--- src/rtl/dp_seq_ctrl_pkg.sv ---
// Shared widths, timing constants and state encoding for the BC-memory datapath sequencer.
package dp_seq_ctrl_pkg;

  localparam int ADDR_W     = 2;
  localparam int DATA_W     = 4;
  localparam int SETTLE_CYC = 3;
  localparam int ACK_TO     = 64;
  localparam int SYNC_STG   = 2;

  localparam int TO_W  = $clog2(ACK_TO);
  localparam int SET_W = $clog2(SETTLE_CYC + 1);

  localparam logic OP_WRITE = 1'b0;
  localparam logic OP_READ  = 1'b1;

  typedef enum logic [2:0] {
    ST_IDLE,
    ST_WR,
    ST_RD,
    ST_REQ_HI,
    ST_REQ_LO,
    ST_SETTLE,
    ST_DONE,
    ST_ERR
  } state_t;

  function automatic logic is_busy(state_t s);
    return (s == ST_RD) || (s == ST_REQ_HI) || (s == ST_REQ_LO) ||
           (s == ST_SETTLE) || (s == ST_DONE) || (s == ST_ERR);
  endfunction

endpackage

--- src/rtl/dp_seq_ctrl_if.sv ---
// Host and datapath signal bundle for dp_seq_ctrl; master is the sequencer side.
interface dp_seq_ctrl_if;
  import dp_seq_ctrl_pkg::*;

  logic              start;
  logic [ADDR_W-1:0] nwords_m1;
  logic              acc_clr;
  logic              wr_req;
  logic [ADDR_W-1:0] wr_addr;
  logic [DATA_W-1:0] wr_data;
  logic              wr_ack;
  logic              dp_en;
  logic [ADDR_W-1:0] dp_ad;
  logic              dp_op;
  logic [DATA_W-1:0] dp_din;
  logic              dp_s;
  // 4-phase handshake: req rises, ack rises, req falls, ack falls; each phase waits on the other side.
  logic              dp_req_a;
  logic              dp_ack_a;
  logic              busy;
  logic              done;
  logic              err;

  modport master (
    input  start, nwords_m1, acc_clr, wr_req, wr_addr, wr_data, dp_ack_a,
    output wr_ack, dp_en, dp_ad, dp_op, dp_din, dp_s, dp_req_a, busy, done, err
  );

  modport slave (
    output start, nwords_m1, acc_clr, wr_req, wr_addr, wr_data, dp_ack_a,
    input  wr_ack, dp_en, dp_ad, dp_op, dp_din, dp_s, dp_req_a, busy, done, err
  );

endinterface

--- src/rtl/dp_seq_ctrl_sync.sv ---
// Multi-flop synchronizer for the asynchronous datapath acknowledge.
module dp_seq_ctrl_sync #(
  parameter int STG = 2
) (
  input  logic clk,
  input  logic rst_n,
  input  logic d,
  output logic q
);

  logic [STG-1:0] chain;

  always_ff @(posedge clk or negedge rst_n) begin
    if (!rst_n) chain <= '0;
    else        chain <= {chain[STG-2:0], d};
  end

  assign q = chain[STG-1];

endmodule

--- src/rtl/dp_seq_ctrl.sv ---
// Sequencer: services host writes, then walks words 0..N-1 through read, handshake and settle.
module dp_seq_ctrl
  import dp_seq_ctrl_pkg::*;
(
  input  logic          clk,
  input  logic          rst_n,
  dp_seq_ctrl_if.master bus,
  output state_t        state_dbg
);

  state_t            state, state_nx;
  logic [ADDR_W-1:0] idx, nw_q, wa_q;
  logic [DATA_W-1:0] wd_q;
  logic              clr_q, err_q, ack_s, word_s;
  logic [TO_W-1:0]   to_cnt;
  logic [SET_W-1:0]  set_cnt;

  dp_seq_ctrl_sync #(.STG(SYNC_STG)) u_sync (
    .clk   (clk),
    .rst_n (rst_n),
    .d     (bus.dp_ack_a),
    .q     (ack_s)
  );

  assign word_s    = !(clr_q && (idx == '0));
  assign state_dbg = state;

  always_comb begin
    state_nx = state;
    case (state)
      ST_IDLE:   if (bus.wr_req) state_nx = ST_WR;
                 else if (bus.start) state_nx = ST_RD;
      ST_WR:     state_nx = ST_IDLE;
      ST_RD:     state_nx = ST_REQ_HI;
      ST_REQ_HI: if (ack_s) state_nx = ST_REQ_LO;
                 else if (to_cnt == TO_W'(ACK_TO - 1)) state_nx = ST_ERR;
      ST_REQ_LO: if (!ack_s) state_nx = ST_SETTLE;
                 else if (to_cnt == TO_W'(ACK_TO - 1)) state_nx = ST_ERR;
      ST_SETTLE: if (set_cnt == SET_W'(SETTLE_CYC - 1))
                   state_nx = (idx == nw_q) ? ST_DONE : ST_RD;
      ST_DONE:   state_nx = ST_IDLE;
      ST_ERR:    state_nx = ST_IDLE;
      default:   state_nx = ST_IDLE;
    endcase
  end

  // Outputs decode from registered state so a reset drops dp_req_a without waiting for a clock.
  always_comb begin
    bus.wr_ack   = 1'b0;
    bus.dp_en    = 1'b0;
    bus.dp_ad    = '0;
    bus.dp_op    = OP_WRITE;
    bus.dp_din   = '0;
    bus.dp_s     = 1'b0;
    bus.dp_req_a = 1'b0;
    bus.done     = 1'b0;
    bus.busy     = is_busy(state);
    bus.err      = err_q;
    case (state)
      ST_WR: begin
        bus.dp_en  = 1'b1;
        bus.dp_ad  = wa_q;
        bus.dp_din = wd_q;
        bus.wr_ack = 1'b1;
      end
      ST_RD: begin
        bus.dp_en = 1'b1;
        bus.dp_op = OP_READ;
        bus.dp_ad = idx;
        bus.dp_s  = word_s;
      end
      ST_REQ_HI: begin
        bus.dp_req_a = 1'b1;
        bus.dp_ad    = idx;
        bus.dp_s     = word_s;
      end
      ST_REQ_LO, ST_SETTLE: begin
        bus.dp_ad = idx;
        bus.dp_s  = word_s;
      end
      ST_DONE: bus.done = 1'b1;
      default: ;
    endcase
  end

  always_ff @(posedge clk or negedge rst_n) begin
    if (!rst_n) begin
      state   <= ST_IDLE;
      idx     <= '0;
      nw_q    <= '0;
      clr_q   <= 1'b0;
      wa_q    <= '0;
      wd_q    <= '0;
      err_q   <= 1'b0;
      to_cnt  <= '0;
      set_cnt <= '0;
    end else begin
      state <= state_nx;
      // Both counters restart on every state change, so each wait gets its own budget.
      to_cnt  <= (state_nx != state) ? '0 : to_cnt + 1'b1;
      set_cnt <= (state_nx != state) ? '0 : set_cnt + 1'b1;
      if (state == ST_IDLE && bus.wr_req) begin
        wa_q <= bus.wr_addr;
        wd_q <= bus.wr_data;
      end
      if (state == ST_IDLE && !bus.wr_req && bus.start) begin
        idx   <= '0;
        nw_q  <= bus.nwords_m1;
        clr_q <= bus.acc_clr;
        err_q <= 1'b0;
      end
      if (state == ST_SETTLE && state_nx == ST_RD) idx <= idx + 1'b1;
      if (state_nx == ST_ERR) err_q <= 1'b1;
    end
  end

endmodule

--- src/flat_wrapper.sv ---
// flat-port wrapper written by rule: the top's interface ports become plain ports
module dp_seq_ctrl_flat import dp_seq_ctrl_pkg::*;
  (clk, rst_n, state_dbg, bus_start, bus_nwords_m1, bus_acc_clr, bus_wr_req, bus_wr_addr, bus_wr_data, bus_dp_ack_a, bus_wr_ack, bus_dp_en, bus_dp_ad, bus_dp_op, bus_dp_din, bus_dp_s, bus_dp_req_a, bus_busy, bus_done, bus_err);
  dp_seq_ctrl_if bus_i ();
  input  logic clk;
  input  logic rst_n;
  output state_t state_dbg;
  input wire logic [$bits(bus_i.start)-1:0] bus_start;
  input wire logic [$bits(bus_i.nwords_m1)-1:0] bus_nwords_m1;
  input wire logic [$bits(bus_i.acc_clr)-1:0] bus_acc_clr;
  input wire logic [$bits(bus_i.wr_req)-1:0] bus_wr_req;
  input wire logic [$bits(bus_i.wr_addr)-1:0] bus_wr_addr;
  input wire logic [$bits(bus_i.wr_data)-1:0] bus_wr_data;
  input wire logic [$bits(bus_i.dp_ack_a)-1:0] bus_dp_ack_a;
  output wire logic [$bits(bus_i.wr_ack)-1:0] bus_wr_ack;
  output wire logic [$bits(bus_i.dp_en)-1:0] bus_dp_en;
  output wire logic [$bits(bus_i.dp_ad)-1:0] bus_dp_ad;
  output wire logic [$bits(bus_i.dp_op)-1:0] bus_dp_op;
  output wire logic [$bits(bus_i.dp_din)-1:0] bus_dp_din;
  output wire logic [$bits(bus_i.dp_s)-1:0] bus_dp_s;
  output wire logic [$bits(bus_i.dp_req_a)-1:0] bus_dp_req_a;
  output wire logic [$bits(bus_i.busy)-1:0] bus_busy;
  output wire logic [$bits(bus_i.done)-1:0] bus_done;
  output wire logic [$bits(bus_i.err)-1:0] bus_err;
  assign bus_i.start = bus_start;
  assign bus_i.nwords_m1 = bus_nwords_m1;
  assign bus_i.acc_clr = bus_acc_clr;
  assign bus_i.wr_req = bus_wr_req;
  assign bus_i.wr_addr = bus_wr_addr;
  assign bus_i.wr_data = bus_wr_data;
  assign bus_i.dp_ack_a = bus_dp_ack_a;
  assign bus_wr_ack = bus_i.wr_ack;
  assign bus_dp_en = bus_i.dp_en;
  assign bus_dp_ad = bus_i.dp_ad;
  assign bus_dp_op = bus_i.dp_op;
  assign bus_dp_din = bus_i.dp_din;
  assign bus_dp_s = bus_i.dp_s;
  assign bus_dp_req_a = bus_i.dp_req_a;
  assign bus_busy = bus_i.busy;
  assign bus_done = bus_i.done;
  assign bus_err = bus_i.err;
  dp_seq_ctrl u_core (.clk(clk), .rst_n(rst_n), .bus(bus_i), .state_dbg(state_dbg));
endmodule
--- config.mk ---
export PLATFORM = asap7
export DESIGN_NAME = dp_seq_ctrl_flat
export DESIGN_NICKNAME = d
export VERILOG_FILES = /design/src/rtl/dp_seq_ctrl_pkg.sv /design/src/rtl/dp_seq_ctrl_if.sv /design/src/rtl/dp_seq_ctrl_sync.sv /design/src/rtl/dp_seq_ctrl.sv /design/src/flat_wrapper.sv
export SDC_FILE = /design/constraint.sdc
export NUM_CORES = 1
export LEC_CHECK = 0
export ABC_AREA = 1
export BUFFER_PORTS_ARGS = -buffer_cell BUFx2_ASAP7_75t_R
export CAP_MARGIN = 20
export CORE_MARGIN = 1
export CORE_UTILIZATION = 35
export CORNER = TC
export CTS_CLUSTER_DIAMETER = 10
export CTS_CLUSTER_SIZE = 40
export DETAILED_ROUTE_END_ITERATION = 7
export MAX_ROUTING_LAYER = M5
export PLACE_DENSITY = 0.57
export SLEW_MARGIN = 10
export SYNTH_ARGS = -nofsm -noshare
export SYNTH_HDL_FRONTEND = slang
export SYNTH_SLANG_ARGS = --single-unit
export TNS_END_PERCENT = 5
--- constraint.sdc ---
# times in ps, capacitances in fF
create_clock -name clk -period 450 [get_ports clk]
set_clock_uncertainty 5 [all_clocks]
set_input_delay 22.5 -clock clk [delete_from_list [all_inputs] [get_ports clk]]
set_output_delay 22.5 -clock clk [all_outputs]
set_load 1 [all_outputs]
--- asap7_excerpts/config.mk ---
# Some lines of asap7/config.mk
# A value set with ?= is a default, which the design's own settings replace.
export DONT_USE_CELLS          = *x1p*_ASAP7* *xp*_ASAP7*
export DONT_USE_CELLS          += SDF* ICG*
export PLACE_DENSITY ?= 0.60
export MIN_ROUTING_LAYER       ?= M2
export MIN_CLK_ROUTING_LAYER   ?= M4
export MAX_ROUTING_LAYER       ?= M7
--- asap7_excerpts/tech.lef ---
# Some lines of asap7/lef/asap7_tech_1x_201209.lef
LAYER M2
  TYPE ROUTING ;
  DIRECTION HORIZONTAL ;
  WIDTH 0.018 ;
  PITCH 0.045 0.036 ;
END M2
LAYER M3
  TYPE ROUTING ;
  DIRECTION VERTICAL ;
  PITCH 0.036 ;
  WIDTH 0.018 ;
END M3
LAYER M4
  TYPE ROUTING ;
  DIRECTION HORIZONTAL ;
  PITCH 0.048 ;
  WIDTH 0.024 ;
END M4
LAYER M5
  TYPE ROUTING ;
  DIRECTION VERTICAL ;
  PITCH 0.048 ;
  WIDTH 0.024 ;
END M5
LAYER M6
  TYPE ROUTING ;
  DIRECTION HORIZONTAL ;
  PITCH 0.064 ;
  WIDTH 0.032 ;
END M6
LAYER M7
  TYPE ROUTING ;
  DIRECTION VERTICAL ;
  PITCH 0.064 ;
  WIDTH 0.032 ;
  TYPE ROUTING ;
  DIRECTION VERTICAL ;
END M7
# Some lines of asap7/lef/asap7sc7p5t_28_R_1x_220121a.lef
SITE asap7sc7p5t
  CLASS CORE ;
  SIZE 0.054 BY 0.270 ;
END asap7sc7p5t
--- asap7_excerpts/setRC.tcl ---
# Some lines of asap7/setRC.tcl
# kohm/um and fF/um, for estimates until the routed wires are extracted.
set_layer_rc -layer M2 -resistance 4.62311E-02 -capacitance 1.84542E-01
set_layer_rc -layer M3 -resistance 3.63251E-02 -capacitance 1.53955E-01
set_layer_rc -layer M4 -resistance 2.03083E-02 -capacitance 1.89434E-01
set_layer_rc -layer M5 -resistance 1.93005E-02 -capacitance 1.71593E-01
set_layer_rc -layer M6 -resistance 1.18619E-02 -capacitance 1.76146E-01
set_layer_rc -layer M7 -resistance 1.25311E-02 -capacitance 1.47030E-01
set_wire_rc -signal -resistance 3.23151E-02 -capacitance 1.73323E-01
set_wire_rc -clock -resistance 5.13971E-02 -capacitance 1.44549E-01
--- asap7_excerpts/cells.lib ---
/* An excerpt, not the whole library; the values are those that the flow read. It holds, for a
   selection of cell families, the type with the most instances after synthesis (run 1). Some cells
   of the worst setup path after synthesis (run 1) are included. Some of that path's arcs have their
   delay table, with only the index points near the path's slews and loads. All files have the units
   and conditions of the first. Other cells, attributes and tables are omitted. */
/* asap7/lib/NLDM/asap7sc7p5t_AO_RVT_TT_nldm_211120.lib.gz */
library (asap7sc7p5t_AO_RVT_TT_nldm_211120) {
  delay_model : table_lookup;
  capacitive_load_unit (1,ff);
  leakage_power_unit : "1pW";
  time_unit : "1ps";
  voltage_unit : "1V";
  nom_temperature : 25;
  nom_voltage : 0.7;
  operating_conditions (PVT_0P7V_25C) {
    process : 1;
    temperature : 25;
    voltage : 0.7;
  }
  cell (AO21x1_ASAP7_75t_R) {
    area : 0.08748;
    leakage_power () {
      value : 121.333;
    }
    pin (Y) {
      direction : output;
      function : "(A1 * A2) + (B)";
      max_capacitance : 46.08;
    }
    pin (A1) {
      direction : input;
      capacitance : 0.556025;
      rise_capacitance : 0.556025;
      fall_capacitance : 0.547479;
    }
    pin (A2) {
      direction : input;
      capacitance : 0.57002;
      rise_capacitance : 0.57002;
      fall_capacitance : 0.56961;
    }
    pin (B) {
      direction : input;
      capacitance : 0.570737;
      rise_capacitance : 0.56451;
      fall_capacitance : 0.570737;
    }
  }
}
/* asap7/lib/NLDM/asap7sc7p5t_INVBUF_RVT_TT_nldm_220122.lib.gz */
library (asap7sc7p5t_INVBUF_RVT_TT_nldm_211120) {
  lu_table_template (delay_template_7x7_x1) {
    variable_1 : input_net_transition;
    variable_2 : total_output_net_capacitance;
  }
  cell (BUFx3_ASAP7_75t_R) {
    area : 0.08748;
    pin (Y) {
      direction : output;
      function : "A";
      max_capacitance : 92.16;
      timing () {
        related_pin : "A";
        timing_sense : positive_unate;
        timing_type : combinational;
        cell_fall (delay_template_7x7_x1) {
          index_1 ("5, 10, 20, 40");
          index_2 ("2.88, 5.76, 11.52, 23.04");
          values ( \
            "18.8667, 22.6254, 29.2754, 41.9648", \
            "20.5664, 24.3236, 30.9962, 43.6936", \
            "24.2364, 27.9728, 34.4761, 47.1618", \
            "30.5576, 34.4179, 41.1153, 53.6814" \
          );
        }
      }
    }
    pin (A) {
      direction : input;
      capacitance : 0.62959;
      rise_capacitance : 0.62959;
      fall_capacitance : 0.629566;
    }
  }
  cell (INVx1_ASAP7_75t_R) {
    area : 0.04374;
    leakage_power () {
      value : 51.1588;
    }
    pin (Y) {
      direction : output;
      function : "!A";
      max_capacitance : 46.08;
    }
    pin (A) {
      direction : input;
      capacitance : 0.619928;
      rise_capacitance : 0.619928;
      fall_capacitance : 0.619647;
    }
  }
}
/* asap7/lib/NLDM/asap7sc7p5t_OA_RVT_TT_nldm_211120.lib.gz */
library (asap7sc7p5t_OA_RVT_TT_nldm_211120) {
  lu_table_template (delay_template_7x7_x1) {
    variable_1 : input_net_transition;
    variable_2 : total_output_net_capacitance;
  }
  cell (OAI21x1_ASAP7_75t_R) {
    area : 0.11664;
    pin (Y) {
      direction : output;
      function : "(!A1 * !A2) + (!B)";
      max_capacitance : 46.08;
      timing () {
        related_pin : "A2";
        timing_sense : negative_unate;
        timing_type : combinational;
        cell_fall (delay_template_7x7_x1) {
          index_1 ("10, 20, 40");
          index_2 ("0.72, 1.44");
          values ( \
            "9.15038, 11.2579", \
            "11.1191, 13.4981", \
            "14.0621, 16.9359" \
          );
        }
      }
    }
    pin (A1) {
      direction : input;
      capacitance : 1.1124;
      rise_capacitance : 1.1124;
      fall_capacitance : 1.09705;
    }
    pin (A2) {
      direction : input;
      capacitance : 0.952497;
      rise_capacitance : 0.952497;
      fall_capacitance : 0.952422;
    }
    pin (B) {
      direction : input;
      capacitance : 1.25069;
      rise_capacitance : 1.24855;
      fall_capacitance : 1.25069;
    }
  }
}
/* asap7/lib/NLDM/asap7sc7p5t_SEQ_RVT_TT_nldm_220123.lib */
library (asap7sc7p5t_SEQ_RVT_TT_nldm_220123) {
  lu_table_template (delay_template_7x7) {
    variable_1 : input_net_transition;
    variable_2 : total_output_net_capacitance;
  }
  cell (DFFASRHQNx1_ASAP7_75t_R) {
    area : 0.37908;
    leakage_power () {
      value : 288.555;
    }
    pin (QN) {
      direction : output;
      function : "IQN";
      max_capacitance : 46.08;
      timing () {
        related_pin : "CLK";
        timing_sense : non_unate;
        timing_type : rising_edge;
        cell_fall (delay_template_7x7) {
          index_1 ("5, 10, 20");
          index_2 ("0.72, 1.44, 2.88");
          values ( \
            "52.3163, 58.133, 67.2161", \
            "54.0278, 59.8579, 68.9454", \
            "57.3852, 63.2169, 72.3062" \
          );
        }
      }
    }
    pin (CLK) {
      direction : input;
      capacitance : 0.462899;
      rise_capacitance : 0.462899;
      fall_capacitance : 0.461096;
    }
    pin (D) {
      direction : input;
      capacitance : 0.561679;
      rise_capacitance : 0.561679;
      fall_capacitance : 0.558755;
    }
    pin (RESETN) {
      direction : input;
      capacitance : 0.73979;
      rise_capacitance : 0.73979;
      fall_capacitance : 0.737324;
    }
    pin (SETN) {
      direction : input;
      capacitance : 1.07945;
      rise_capacitance : 1.07724;
      fall_capacitance : 1.07945;
    }
    ff (IQN,IQNN) {
      clear : "!SETN";
      clocked_on : "CLK";
      next_state : "!D";
      preset : "!RESETN";
    }
  }
}
/* asap7/lib/NLDM/asap7sc7p5t_SIMPLE_RVT_TT_nldm_211120.lib.gz */
library (asap7sc7p5t_SIMPLE_RVT_TT_nldm_211120) {
  lu_table_template (delay_template_7x7_x1) {
    variable_1 : input_net_transition;
    variable_2 : total_output_net_capacitance;
  }
  cell (NAND2x1_ASAP7_75t_R) {
    area : 0.08748;
    pin (Y) {
      direction : output;
      function : "(!A) + (!B)";
      max_capacitance : 46.08;
      timing () {
        related_pin : "B";
        timing_sense : negative_unate;
        timing_type : combinational;
        cell_rise (delay_template_7x7_x1) {
          index_1 ("20, 40, 80");
          index_2 ("2.88, 5.76");
          values ( \
            "22.6515, 34.1504", \
            "29.8862, 41.8162", \
            "40.686, 55.8825" \
          );
        }
      }
    }
    pin (A) {
      direction : input;
      capacitance : 0.990183;
      rise_capacitance : 0.990183;
      fall_capacitance : 0.953971;
    }
    pin (B) {
      direction : input;
      capacitance : 0.990331;
      rise_capacitance : 0.988843;
      fall_capacitance : 0.990331;
    }
  }
  cell (NOR2x1_ASAP7_75t_R) {
    area : 0.08748;
    leakage_power () {
      value : 82.0628;
    }
    pin (Y) {
      direction : output;
      function : "(!A * !B)";
      max_capacitance : 46.08;
    }
    pin (A) {
      direction : input;
      capacitance : 1.00136;
      rise_capacitance : 0.963743;
      fall_capacitance : 1.00136;
    }
    pin (B) {
      direction : input;
      capacitance : 1.01718;
      rise_capacitance : 1.01718;
      fall_capacitance : 1.01471;
    }
  }
}
# [Yosys cells after proc, flatten, opt, wreduce, memory -nomap -nowiden]
# Index checks and enable logic that the tools add are counted.
# Widths: inputs -> output; s select.
[classes] addsub=3 eq_ne=13 muxes=22 reduce_logical=19
[ops] op="$mux 3" n=7
[ops] op="$pmux 3 s6" n=1
[ops] op="$eq 3x3->1 const B" n=5
[ops] op="$eq 3x2->1 const B" n=3
[ops] op="$mux 1" n=8
[ops] op="$add 6x1->6 const B" n=1
[ops] op="$eq 6x6->1 const B" n=1
[ops] op="$mux 2" n=3
[ops] op="$mux 6" n=1
[ops] op="$logic_and 1x1->1" n=5
[ops] op="$logic_or 1x1->1" n=5
[ops] op="$add 2x1->2 const B" n=2
[ops] op="$mux 4" n=1
[ops] op="$pmux 2 s2" n=1
[ops] op="$reduce_bool 2->1" n=2
[ops] op="$reduce_or 4->1" n=1
[ops] op="$eq 3x1->1 const B" n=1
[ops] op="$logic_not 3->1" n=1
[ops] op="$ne 3x3->1" n=1
[ops] op="$reduce_or 3->1" n=1
[ops] op="$eq 2x2->1" n=1
[ops] op="$eq 2x2->1 const B" n=1
[ops] op="$logic_not 1->1" n=2
[ops] op="$logic_not 2->1" n=1
[ops] op="$reduce_or 2->1" n=1
[totals] reg_bits=25 input_bits=14 out_inout_bits=17 wordCells=67

# [Depth between registers and ports, before layout]
# Gate-level depths: netlist (run 1).
[logic_depth] ltp_word=7 depth_mapped=10 ltp_nobuf=9

# [Hierarchy]
# From an unflattened synthesis (run 1), not the netlist that was laid out.
[unflattened] hier_cells=161 area_unflattened_um2=23.226
[modules_own_cells] module="dp_seq_ctrl" n_inst=1 cells_each=156 area_per_inst_um2=22.278
[modules_own_cells] module="dp_seq_ctrl_sync" n_inst=1 cells_each=5 area_per_inst_um2=0.948

# [Worst setup path before layout (run 1)]
# No wires, ideal clock.
[synth_path] path_type="reg-to-reg" from="reg u_core.state[2], in the netlist u_core.state_dbg[2]" to="reg u_core.set_cnt[1]" setup_ps=26.7 arrival_ps=259.9 slack_ps=158.4 path_stages_with_launch=10 synth_period_minus_slack_ps=291.6 cell_sequence="DFFASRHQNx1 > BUFx12f > NAND2x2 > NOR2x1 > NAND2x1 > NAND3x1 > NOR3x1 > OAI21x1 > BUFx3 > NOR3x1"
[synth_between] elab_chain_cells=5
[synth_rtl] element="start: declaration" line_no="dp_seq_ctrl.sv:11" source="state_t state, state_nx;"
[synth_rtl] element="start signal: assignment" line_no="dp_seq_ctrl.sv:98" source="state <= state_nx;"
[synth_rtl] element="$eq 3x1->1, or another cell as far along" line_no="dp_seq_ctrl.sv:30" source="case (state)"
[synth_rtl] element="$reduce_or 3->1 (no line), or another cell as far along"
[synth_rtl] element="$pmux 3 s6" line_no="dp_seq_ctrl.sv:30"
[synth_rtl] element="$ne 3x3->1 (*)" line_no="dp_seq_ctrl.sv:101" source="set_cnt <= (state_nx != state) ? '0 : set_cnt + 1'b1;"
[synth_rtl] element="$mux 2 (*)" line_no="dp_seq_ctrl.sv:101"
[synth_rtl] element="end signal: assignment" line_no="dp_seq_ctrl.sv:101"
[synth_rtl] element="end: declaration" line_no="dp_seq_ctrl.sv:16" source="logic [SET_W-1:0] set_cnt;"
# Mark *: on every way between the ends. The rest lies on a longest branch, timed or not.
# A chain may end at the register's enable or synchronous reset.

# [Worst setup path in the final report (run 1)]
[layout_path] from="reg u_core.state[2], in the netlist u_core.state_dbg[2]" to="reg u_core.to_cnt[5]"
[layout_between] elab_chain_cells=5
[layout_rtl] element="$eq 3x1->1, or another cell as far along" line_no="dp_seq_ctrl.sv:30"
[layout_rtl] element="$reduce_or 3->1 (no line), or another cell as far along"
[layout_rtl] element="$pmux 3 s6" line_no="dp_seq_ctrl.sv:30"
[layout_rtl] element="$ne 3x3->1 (*)" line_no="dp_seq_ctrl.sv:100" source="to_cnt <= (state_nx != state) ? '0 : to_cnt + 1'b1;"
[layout_rtl] element="$mux 6 (*)" line_no="dp_seq_ctrl.sv:100"
[layout_rtl] element="end signal: assignment" line_no="dp_seq_ctrl.sv:100"
[layout_rtl] element="end: declaration" line_no="dp_seq_ctrl.sv:15" source="logic [TO_W-1:0] to_cnt;"
# Marks and branches as above.

# [Cells and area after synthesis (run 1), for the excerpt's cell types]
[synth_cells_by_type] cell="DFFASRHQNx1" n=25 total_area_um2=9.477
[synth_cells_by_type] cell="INVx1" n=23 total_area_um2=1.006
[synth_cells_by_type] cell="NOR2x1" n=14 total_area_um2=1.225
[synth_cells_by_type] cell="AO21x1" n=13 total_area_um2=1.137
[synth_cells_by_type] cell="NAND2x1" n=12 total_area_um2=1.050
[synth_cells_by_type] cell="OAI21x1" n=8 total_area_um2=0.933
[synth_cells_by_type] cell="BUFx3" n=1 total_area_um2=0.087
[synth_cells_by_type] cell="other types (22)" n=61 total_area_um2=7.829
[synth_cells_by_type] cell="all cells" n=157 total_area_um2=22.745

# [Slew, load and delay along the worst setup path after synthesis (run 1)]
# No wires, ideal clock.
[synth_path_start] path_type="reg-to-reg" launch_clk_at_ps=0.0
[synth_path_arcs] cell="DFFASRHQNx1" pins="CLK->QN" edges="rise->fall" in_slew_ps=0.0 fanout=1 load_fF=2.34 arc_delay_ps=62.1 t_out_ps=62.1
[synth_path_arcs] cell="BUFx12f" pins="A->Y" edges="fall->fall" in_slew_ps=34.3 fanout=5 load_fF=11.77 arc_delay_ps=28.4 t_out_ps=90.5
[synth_path_arcs] cell="NAND2x2" pins="A->Y" edges="fall->rise" in_slew_ps=13.1 fanout=3 load_fF=3.03 arc_delay_ps=16.5 t_out_ps=106.9
[synth_path_arcs] cell="NOR2x1" pins="B->Y" edges="rise->fall" in_slew_ps=20.7 fanout=7 load_fF=4.53 arc_delay_ps=25.5 t_out_ps=132.5
[synth_path_arcs] cell="NAND2x1" pins="B->Y" edges="fall->rise" in_slew_ps=36.3 fanout=7 load_fF=4.68 arc_delay_ps=36.0 t_out_ps=168.4
[synth_path_arcs] cell="NAND3x1" pins="B->Y" edges="rise->fall" in_slew_ps=48.4 fanout=2 load_fF=2.33 arc_delay_ps=21.5 t_out_ps=189.9
[synth_path_arcs] cell="NOR3x1" pins="A->Y" edges="fall->rise" in_slew_ps=25.2 fanout=1 load_fF=0.95 arc_delay_ps=14.9 t_out_ps=204.9
[synth_path_arcs] cell="OAI21x1" pins="A2->Y" edges="rise->fall" in_slew_ps=20.0 fanout=1 load_fF=0.63 arc_delay_ps=10.8 t_out_ps=215.7
[synth_path_arcs] cell="BUFx3" pins="A->Y" edges="fall->fall" in_slew_ps=13.0 fanout=8 load_fF=10.50 arc_delay_ps=30.9 t_out_ps=246.6
[synth_path_arcs] cell="NOR3x1" pins="A->Y" edges="fall->rise" in_slew_ps=27.8 fanout=1 load_fF=0.56 arc_delay_ps=13.3 t_out_ps=259.9
[synth_path_end] arrival_ps=259.9 required_ps=418.3 slack_ps=158.4

==> impl_metrics.tcl, run 1 <==
set metrics [dict create \
    outcome "finished, final reports clean" \
    remaining_drc_errors 0 \
    viasPerCell 5.36 \
    fin_cells 285 \
    wire_per_inst_um 1.38 \
    design_area_sq_um 28.6 \
    io-pin-count 31 \
    synthArstFlopShare_pct 100 \
    grt_pass1_vias 1484 \
    ctsResizeCount 0 \
    num_rows 29 \
    syn-instance-count 157 \
    yosysWarnings 1 \
    ctsHoldBuffers 17 \
    gp_congestion 0.580 \
    seq_area_frac_synth_pct 41.7 \
    slew_headroom_pct 61.5 \
    ir_worst_vdd_v 0.00249 \
    synth_flop_cell "DFFASRHQNx1" \
    maxSlewViolCount 0 \
    layout_commonest_cell "BUFx2" \
    area_delta_synth_final_pct 26.0 \
    syn_area_sq_um 22.7 \
    grt_pass1_wl_um 659 \
    max_cap_violations 0 \
    cts_tree "built" \
    floorplan.initialDensity_pct 36.3 \
    placedInstanceArea_sq_um 27.0 \
    grt_overflow 0 \
    dieWidth_um 10.1 \
    core_sq_um 62.6 \
    place_hpwl_um 303 \
    cts.clk_slew.worst_paths_ps 45 \
    clk_latency_ps 51 \
    cp_top_family "simple AND/OR/NAND/NOR gates" \
    worstRegToRegCells 7 \
    antennaDiodeCount 0 \
    hold_violations 0 \
    drt_first_pass_iters 3 \
    cp.buffers_inverters 0 \
    critPathRequiredTime_ps 480 \
    grt_max_degree 26 \
    die_area_sq_um 101 \
    cp_slowest_cell "DFFASRHQNx1" \
    h-tree-depth 1 \
    grtUsageTotal_pct 6.59 \
    drive_above_1_share_pct 33.9 \
    finalCriticalPeriod_ps 356 \
    cp.arrival_ps 386 \
    rsz0062_at_grt "no" \
    whs_path_depth 3 \
    fin_nets 242 \
    drt_iter0_drc 10 \
    io_buffers 30 \
    post-cts-setup-buffer-count 0 \
    fin_setup_tns_ps 0 \
    routed_wl_um 392 \
    timing.critical_path.mode_cell "NOR3x1" \
    ys_ff_latch 25 \
    critical_path_class "flop to flop" \
    worst_setup_path_start_kind "flop" \
    crit_fanout 8 \
    fmax_ghz 2.81 \
    powerDensity_nw_per_um2 12600 \
    die_h_um 10.1 \
    hold_path.class "input pin to flop" \
    syn_area_per_cell_sq_um 0.145 \
    vias 1529 \
    slowest_delay_ps 116 \
    synthDistinctLibCells 29 \
    cp-end-kind "flop" \
    cts.path.max_buffers 2 \
    clock-root-buffer "BUFx2" \
    ant_nets 0 \
    path_cells "NAND2x2 > NOR2x1 > NAND2x1 > NAND3x1 > NOR3x1 > OAI21x1 > NOR3x1" \
    power_leakage_nw 18.9 \
    most-common-layout-cells "BUFx2 (50), DFFASRHQNx1 (25), TIEHIx1 (25)" \
    numCtsBuffers 3 \
    period_share_pct 79.0 \
    clock-sinks 25 \
    tightest_slew_ps 123 \
    setup_viol 0 \
    place_inst 264 \
    crit_cells 7 \
]
[per-layer routing]
metal  up-vias  track usage, %  wire (um)
M4          19            1.26         18
M7           -               -          0
M2         845            12.3        175
M3          56            9.65        184
M6           0               -          0
M5           0            1.56         14
M1         609               -          -
[cell type report]
cell class	count	area, sq um
timing repair buffer	47	3.43
multi-input combinational	100	11.2
fill	353	33.9
inverter	26	1.39
tap	58	1.69
sequential	25	9.48
tie	25	1.09
clock buffer	4	0.423
[sequential cells by signal (all words and copies together) (netlist names)]
name	flops
u_core.bus.err	1
u_core.clr_q	1
u_core.idx	2
u_core.nw_q	2
u_core.set_cnt	2
u_core.state_dbg	3
u_core.to_cnt	6
u_core.u_sync.chain	2
u_core.wa_q	2
u_core.wd_q	4
[Yosys cell counts, types with 3 or more instances]
| master | number | area, sq um |
|---|---|---|
| INVx1 | 23 | 1.01 |
| NOR3x1 | 10 | 1.60 |
| AND3x1 | 8 | 0.700 |
| AOI21x1 | 3 | 0.350 |
| DFFASRHQNx1 | 25 | 9.48 |
| XNOR2x2 | 4 | 0.642 |
| NOR2x1 | 14 | 1.22 |
| NAND2x1 | 12 | 1.05 |
| AO21x1 | 13 | 1.14 |
| OAI21x1 | 8 | 0.933 |
| AND2x2 | 8 | 0.700 |
| NAND3x1 | 4 | 0.642 |
| XOR2x2 | 5 | 0.802 |
[power breakdown]
part | total, W | internal, W | switching, W
combinational | 0.000209 | 0.0000876 | 0.000122
sequential | 0.000115 | 0.0000868 | 0.0000286
clock | 0.0000367 | 0.0000162 | 0.0000205
[cells by family after synthesis]
kind of cell              share of synthesized area, %
DFF                                               41.7
xor gates and xnor gates                          6.35
and+or+nand+nor                                   30.3
buffers and inverters                             9.10
AOI/OAI and AO/OA                                 12.4
other                                            0.192
[stage by stage]
stage / hold slack (ps) / power (W) / util [%] / worst slack (ps)
global route: 2.74 / 0.000378 / 45.8 / 78.9
floorplan: -3.66 / 0.000296 / - / 158
global placement: 23.0 / 0.000326 / 43.1 / 101
detailed placement: 23.0 / 0.000327 / 43.1 / 94.9
finish: 3.17 / 0.000361 / 45.8 / 94.4
CTS: 2.50 / 0.000365 / 45.8 / 92.7
[tightest hold or removal path, stage by stage]
cell    delay, ps
BUFx2          23
AND3x1         19
AO21x1         17
[path summary, 6_finish.rpt]
check,slack (ps),endpoint,from
setup / recovery,94,u_core.to_cnt[5]$_DFF_PN0_,u_core.state_dbg[2]$_DFF_PN0_
hold / removal,3,u_core.wd_q[2]$_DFFE_PN0P_,bus_wr_req
setup reg to reg,94,u_core.to_cnt[5]$_DFF_PN0_,u_core.state_dbg[2]$_DFF_PN0_
hold reg to reg,40,u_core.u_sync.chain[1]$_DFF_PN0_,u_core.u_sync.chain[0]$_DFF_PN0_
max in group asynchronous,405,u_core.to_cnt[5]$_DFF_PN0_,rst_n
min in group asynchronous,5,u_core.nw_q[1]$_DFFE_PN0P_,rst_n
Power figures use the tool's default switching activity.
==> run 2: changes to the inputs <==
--- a/config.mk
+++ b/config.mk
@@ -15,7 +15,7 @@
 export CTS_CLUSTER_SIZE = 40
 export DETAILED_ROUTE_END_ITERATION = 7
 export MAX_ROUTING_LAYER = M5
-export PLACE_DENSITY = 0.57
+export PLACE_DENSITY = 0.59
 export SLEW_MARGIN = 10
 export SYNTH_ARGS = -nofsm -noshare
 export SYNTH_HDL_FRONTEND = slang
==> constraint.sdc (replaced) <==
# times in ps, capacitances in fF
create_clock -name clk -period 300 [get_ports clk]
set_clock_uncertainty 5 [all_clocks]
set_input_delay 15 -clock clk [delete_from_list [all_inputs] [get_ports clk]]
set_output_delay 15 -clock clk [all_outputs]
set_load 1 [all_outputs]
==> run 2 against run 1 <==
Maximum frequency increased by 24%. Critical path depth increased by 1. Cell count increased by 5.3%. Critical path type unchanged. Critical endpoint is now u_core.to_cnt[0]$_DFF_PN0_. Largest cell class unchanged.
==> impl_metrics.tcl, run 2 (synthesized netlist as in run 1, its figures left out) <==
set metrics [dict create \
    outcome "finished, final reports clean" \
    p_switching_w 0.000264 \
    design_area_sq_um 29.9 \
    tightest_slew_ps 119 \
    power_frac_clock_pct 7.7 \
    layout_commonest_cell "BUFx2" \
    antennaDiodeCount 0 \
    p_seq_share_pct 26.9 \
    combPwrFrac_pct 65.4 \
    hold_violations 0 \
    grt_max_degree 26 \
    critPathRequiredTime_ps 340 \
    critical_path_class "flop to flop" \
    clock-sinks 25 \
    post-cts-setup-buffer-count 0 \
    cts.path.max_buffers 2 \
    cp.arrival_ps 327 \
    hold_path.class "input pin to flop" \
    clk_latency_ps 51 \
    whs_path_depth 4 \
    swShare_pct 47.0 \
    regMostFlops "u_core.to_cnt" \
    fin_setup_tns_ps 0 \
    floorplan.initialDensity_pct 36.3 \
    slew_headroom_pct 62.9 \
    ir_worst_vdd_v 0.00376 \
    grt_pass1_wl_um 672 \
    numCtsBuffers 3 \
    grt_overflow 0 \
    p_int_w 0.000298 \
    largest_reg_flops 6 \
    routed_wl_um 410 \
    crit_fanout 8 \
    powerDensity_nw_per_um2 18800 \
    gp_congestion 0.525 \
    ant_nets 0 \
    worst_setup_path_start_kind "flop" \
    grtUsageTotal_pct 6.81 \
    holdWs_ps 4.59 \
    clock-root-buffer "BUFx2" \
    drt_iter0_drc 4 \
    io_buffers 30 \
    cts_tree "built" \
    power_leakage_nw 20.7 \
    io-pin-count 31 \
    slowest_delay_ps 68 \
    maxSlewViolCount 0 \
    cts.clk_slew.worst_paths_ps 44 \
    drive_above_1_share_pct 38.0 \
    core_sq_um 62.6 \
    fmax_ghz 3.48 \
    cp-end-kind "flop" \
    drt_first_pass_iters 2 \
    fin_nets 257 \
    grt_pass1_vias 1542 \
    worstRegToRegCells 8 \
    area_delta_synth_final_pct 31.4 \
    dieWidth_um 10.1 \
    wire_per_inst_um 1.37 \
    num_rows 29 \
    setup_viol 0 \
    crit_cells 8 \
    max_cap_violations 0 \
    fin_util_pct 47.8 \
    cp_slowest_cell "DFFASRHQNx1" \
    die_area_sq_um 101 \
    viasPerCell 5.29 \
    vias 1586 \
    h-tree-depth 1 \
    rsz0062_at_grt "no" \
    cp_top_family "simple AND/OR/NAND/NOR gates" \
    most-common-layout-cells "BUFx2 (59), DFFASRHQNx1 (25), TIEHIx1 (25)" \
    timing.critical_path.mode_cell "NOR3x1" \
    period_share_pct 95.9 \
    cp.buffers_inverters 2 \
    remaining_drc_errors 0 \
    die_h_um 10.1 \
    placedInstanceArea_sq_um 27.8 \
    place_hpwl_um 304 \
    path_cells "BUFx6f > INVx4 > NOR3x1 > AND2x2 > NOR2x1 > OAI21x1 > XOR2x2 > NOR3x1" \
    finalCriticalPeriod_ps 288 \
]
-- run 2: cell count changes in the layout (fill, tap and decap cells not counted) --
cell    previous run  this run
BUFx6f             0         3
BUFx10             1         0
BUFx3              0         4
BUFx2             50        59
-- run 2: layer usage --
layer | up-vias | track usage, % | wire length (um)
M1 | 639 | - | -
M2 | 875 | 12.3 | 178
M3 | 54 | 10.3 | 192
M4 | 18 | 1.26 | 24
M5 | 0 | 1.65 | 15
M6 | 0 | - | 0
M7 | - | - | 0
-- run 2: tightest hold or removal path, delay by kind of cell --
family	cells	cell delay, ps
AO/OA/AOI/OAI	1	19
buffers and inverters	3	49
-- run 2: power by group through the flow --
stage / clock network, W / registers, W / logic (W)
2_1_floorplan: 0 / 0.000153 / 0.000292
3_3_place_gp: 0 / 0.000155 / 0.000360
3_5_place_dp: 0 / 0.000155 / 0.000360
4_1_cts: 0.0000455 / 0.000152 / 0.000371
5_1_grt: 0.0000465 / 0.000154 / 0.000386
6_report: 0.0000432 / 0.000152 / 0.000368
-- run 2: worst paths after layout --
kind | from | endpoint | slack, ps
worst max-delay path | u_core.state_dbg[1]$_DFF_PN0_ | u_core.to_cnt[0]$_DFF_PN0_ | 12
worst min-delay path | bus_nwords_m1[1] | u_core.nw_q[1]$_DFFE_PN0P_ | 5
worst max register to register | u_core.state_dbg[1]$_DFF_PN0_ | u_core.to_cnt[0]$_DFF_PN0_ | 12
worst min register to register | u_core.u_sync.chain[0]$_DFF_PN0_ | u_core.u_sync.chain[1]$_DFF_PN0_ | 40
max in group asynchronous | rst_n | u_core.wd_q[0]$_DFFE_PN0P_ | 244
min in group asynchronous | rst_n | u_core.u_sync.chain[0]$_DFF_PN0_ | 14
-- run 2: metrics by stage --
stage / total power, W / setup slack (ps) / cells
after floorplan: 0.000445 / 8.40 / 181
after global placement: 0.000514 / 23.8 / 271
after detailed placement: 0.000515 / 20.9 / 271
after CTS: 0.000568 / 14.0 / 300
after global routing: 0.000586 / 2.39 / 300
final: 0.000562 / 12.3 / 300
-- run 2: area by class of cell --
cell class	count	area (sq um)
inverters	26	1.39
tie cells	25	1.09
clock buffers	4	0.292
flip-flops and latches	25	9.48
well taps	58	1.69
multi-input cells	100	11.2
fillers	360	32.7
repair buffers	62	4.80
-- run 2: timing repair --
action	4_1_cts	5_1_grt
resized for setup	0	0
hold buffers	25	0
endpoints found under the hold margin	35	0
==> run 3: changes to the inputs <==
--- a/config.mk
+++ b/config.mk
@@ -9,15 +9,18 @@
 export BUFFER_PORTS_ARGS = -buffer_cell BUFx2_ASAP7_75t_R
 export CAP_MARGIN = 20
 export CORE_MARGIN = 1
-export CORE_UTILIZATION = 35
+export CORE_UTILIZATION = 52
 export CORNER = TC
+export CTS_BUF_LIST = BUFx4_ASAP7_75t_R
 export CTS_CLUSTER_DIAMETER = 10
 export CTS_CLUSTER_SIZE = 40
 export DETAILED_ROUTE_END_ITERATION = 7
 export MAX_ROUTING_LAYER = M5
-export PLACE_DENSITY = 0.59
+export PLACE_DENSITY = 0.8
 export SLEW_MARGIN = 10
 export SYNTH_ARGS = -nofsm -noshare
 export SYNTH_HDL_FRONTEND = slang
+export SYNTH_HIERARCHICAL = 1
+export SYNTH_MINIMUM_KEEP_SIZE = 0
 export SYNTH_SLANG_ARGS = --single-unit
 export TNS_END_PERCENT = 5
==> run 3 against run 2 <==
The flow now finishes with violations (hold timing). Non-clock buffer count fell by 1. First-iteration DRC count rose to 8.5 times the previous value. Core utilization rose by 22 points. Power rose by 15%. Largest power group unchanged. Final area rose by 1.1%. Via count fell by 0.82%. Sequential share of layout area fell by 0.35 points.
==> impl_metrics.tcl, run 3 <==
set metrics [dict create \
    p_switching_w 0.000308 \
    cp-end-kind "flop" \
    failed_checks "hold timing" \
    grt_pass1_vias 1538 \
    seq_area_frac_synth_pct 40.8 \
    place_hpwl_um 298 \
    synth_fa_ha_area_share_pct 0 \
    syn_area_sq_um 23.2 \
    combPwrFrac_pct 66.1 \
    num_rows 24 \
    yosys-top-cells-count "DFFASRHQNx1 (25), NOR2x1 (23), INVx1 (21), NAND2x1 (13), AO21x1 (11)" \
    synth_comb_area_leader "simple AND/OR/NAND/NOR gates" \
    drt_iter0_drc 34 \
    vias 1573 \
    gp_congestion 0.568 \
    synth.area.top_cells "DFFASRHQNx1 (41%), NOR2x1 (8.7%), NOR3x1 (6.2%), NAND2x1 (4.9%), AO21x1 (4.1%)" \
    synthDistinctLibCells 28 \
    regMostFlops "u_core/to_cnt" \
    drive_above_1_share_pct 38.0 \
    area_delta_synth_final_pct 30.1 \
    outcome "finished with violations" \
    grt_max_degree 26 \
    power_leakage_nw 20.5 \
    critPathRequiredTime_ps 343 \
    core_sq_um 43.0 \
    gr-usage-m3_pct 13.2 \
    synthArstFlopShare_pct 100 \
    finalCriticalPeriod_ps 288 \
    cts.clk_slew.worst_paths_ps 25 \
    grt_overflow 0 \
    synth_compound_area_share_pct 12.4 \
    die_area_sq_um 75.4 \
    fmax_ghz 3.47 \
    setup_viol 0 \
    fin_cells 293 \
    clk_latency_ps 54 \
    antennaDiodeCount 0 \
    power_frac_clock_pct 8.2 \
    synthXorXnorAreaFrac_pct 6.21 \
    place_inst 263 \
    p_seq_share_pct 25.7 \
    post-synth-top-area-fraction_pct 40.8 \
    holdWs_ps -1.61 \
    io_buffers 30 \
    most-common-layout-cells "BUFx2 (53), DFFASRHQNx1 (25), TIEHIx1 (25)" \
    p_int_w 0.000336 \
    fin_setup_tns_ps 0 \
    hold_path.class "input pin to async pin" \
    dr_wl_m3_um 195 \
    die_h_um 8.68 \
    fin_nets 260 \
    largest_reg_flops 6 \
    wl_m4_um 31 \
    ant_nets 0 \
    post-synth-top-count-cell "DFFASRHQNx1" \
    layout_commonest_cell "BUFx2" \
    ir_worst_vdd_v 0.00500 \
    swShare_pct 47.8 \
    cts.path.max_buffers 2 \
    period_share_pct 96.1 \
    floorplan.initialDensity_pct 54.0 \
    rsz0062_at_grt "no" \
    clock-root-buffer "BUFx4" \
    remaining_drc_errors 0 \
    syn_area_per_cell_sq_um 0.144 \
    slew_headroom_pct 66.2 \
    drt_first_pass_iters 3 \
    yosys.area_share.simple_pct 31.5 \
    powerDensity_nw_per_um2 21300 \
    h-tree-depth 1 \
    routed_wl_um 395 \
    clock-sinks 25 \
    dieWidth_um 8.68 \
    numCtsBuffers 3 \
    synth_flop_cell "DFFASRHQNx1" \
    ys_ff_latch 25 \
    max_cap_violations 0 \
    wire_per_inst_um 1.35 \
    grt_pass1_wl_um 656 \
    grt_busiest_layer "M2" \
    grtUsageTotal_pct 8.67 \
    io-pin-count 31 \
    crit_fanout 8 \
    grt_use_m4_pct 2.11 \
    syn-instance-count 161 \
    critical_path_class "flop to flop" \
    tightest_slew_ps 108 \
    maxSlewViolCount 0 \
    cts_tree "built" \
    use_m2_pct 14.6 \
    yosys.area.top_type "DFFASRHQNx1" \
    worst_setup_path_start_kind "flop" \
    yosysWarnings 34 \
    hold_violations 6 \
    m2_length_um 151 \
    viasPerCell 5.37 \
    cp.arrival_ps 331 \
]
run 3: final timing paths:
kind | from | end | slack [ps] | cells past startpoint
setup / recovery | u_core/state_dbg[1]$_DFF_PN0_ | u_core/set_cnt[0]$_DFF_PN0_ | 12 | 9
hold / removal | rst_n | u_core/wa_q[1]$_DFFE_PN0P_ | -2 | 3
setup reg to reg | u_core/state_dbg[1]$_DFF_PN0_ | u_core/set_cnt[0]$_DFF_PN0_ | 12 | 9
hold reg to reg | u_core/u_sync/chain[0]$_DFF_PN0_ | u_core/u_sync/chain[1]$_DFF_PN0_ | 46 | 1
max in group asynchronous | rst_n | u_core/set_cnt[1]$_DFF_PN0_ | 264 | 3
min in group clk | bus_dp_ack_a | u_core/u_sync/chain[0]$_DFF_PN0_ | 5 | 4
run 3: logic make-up after synthesis:
| logic type | after synthesis |
|---|---|
| simple gates | 68 |
| buf+inv | 30 |
| compound gates | 27 |
| flops | 25 |
| xor+xnor | 9 |
| other cells | 2 |
run 3: per-stage QoR:
stage	hold WS (ps)	cell area (sq um)	worst slack, ps	utilization (%)	power (W)
2_1_floorplan	-11.2	24.2	21.1	-	0.000507
3_3_place_gp	15.5	27.7	7.26	64.5	0.000571
3_5_place_dp	15.6	27.7	2.47	64.5	0.000574
4_1_cts	0.670	30.0	0.740	69.6	0.000637
5_1_grt	2.96	30.2	0.207	70.2	0.000668
6_report	-1.61	30.2	11.6	70.2	0.000644
run 3: per-layer routing:
metal | up-vias | part of all wire, %
M1 | 643 | -
M2 | 841 | 38
M3 | 70 | 49
M4 | 19 | 7.8
M5 | 0 | 4.1
M6 | 0 | 0
M7 | - | 0
run 3: what timing repair did:
item,in CTS,in global routing
hold endpoints to repair,35,0
hold buffers,23,0
gates resized for setup,1,0
pin swaps,0,2
setup endpoints to repair,2,9
setup buffers,0,3
run 3: cell type report:
class | instances | area, sq um
tie cells | 25 | 1.09
inverters | 26 | 1.40
multi-input cells | 104 | 11.8
fillers | 222 | 12.8
clock buffers | 4 | 0.408
well taps | 48 | 1.40
flip-flops and latches | 25 | 9.48
repair buffers | 61 | 4.68
run 3: power groups by stage:
stage | clock network (W) | registers (W) | logic, W
floorplan | 0 | 0.000165 | 0.000342
detailed placement | 0 | 0.000170 | 0.000405
finish | 0.0000529 | 0.000165 | 0.000426
global route | 0.0000553 | 0.000167 | 0.000446
global placement | 0 | 0.000169 | 0.000403
CTS | 0.0000527 | 0.000167 | 0.000417
run 3: critical path: stages (launching register included):
cell         delay, ps
DFFASRHQNx1         58
BUFx3               32
INVx4               19
NOR2x2              16
NAND2x1             15
NOR2x1              19
NOR2x1              17
OAI21x1             16
XOR2x2              57
NOR3x1              26
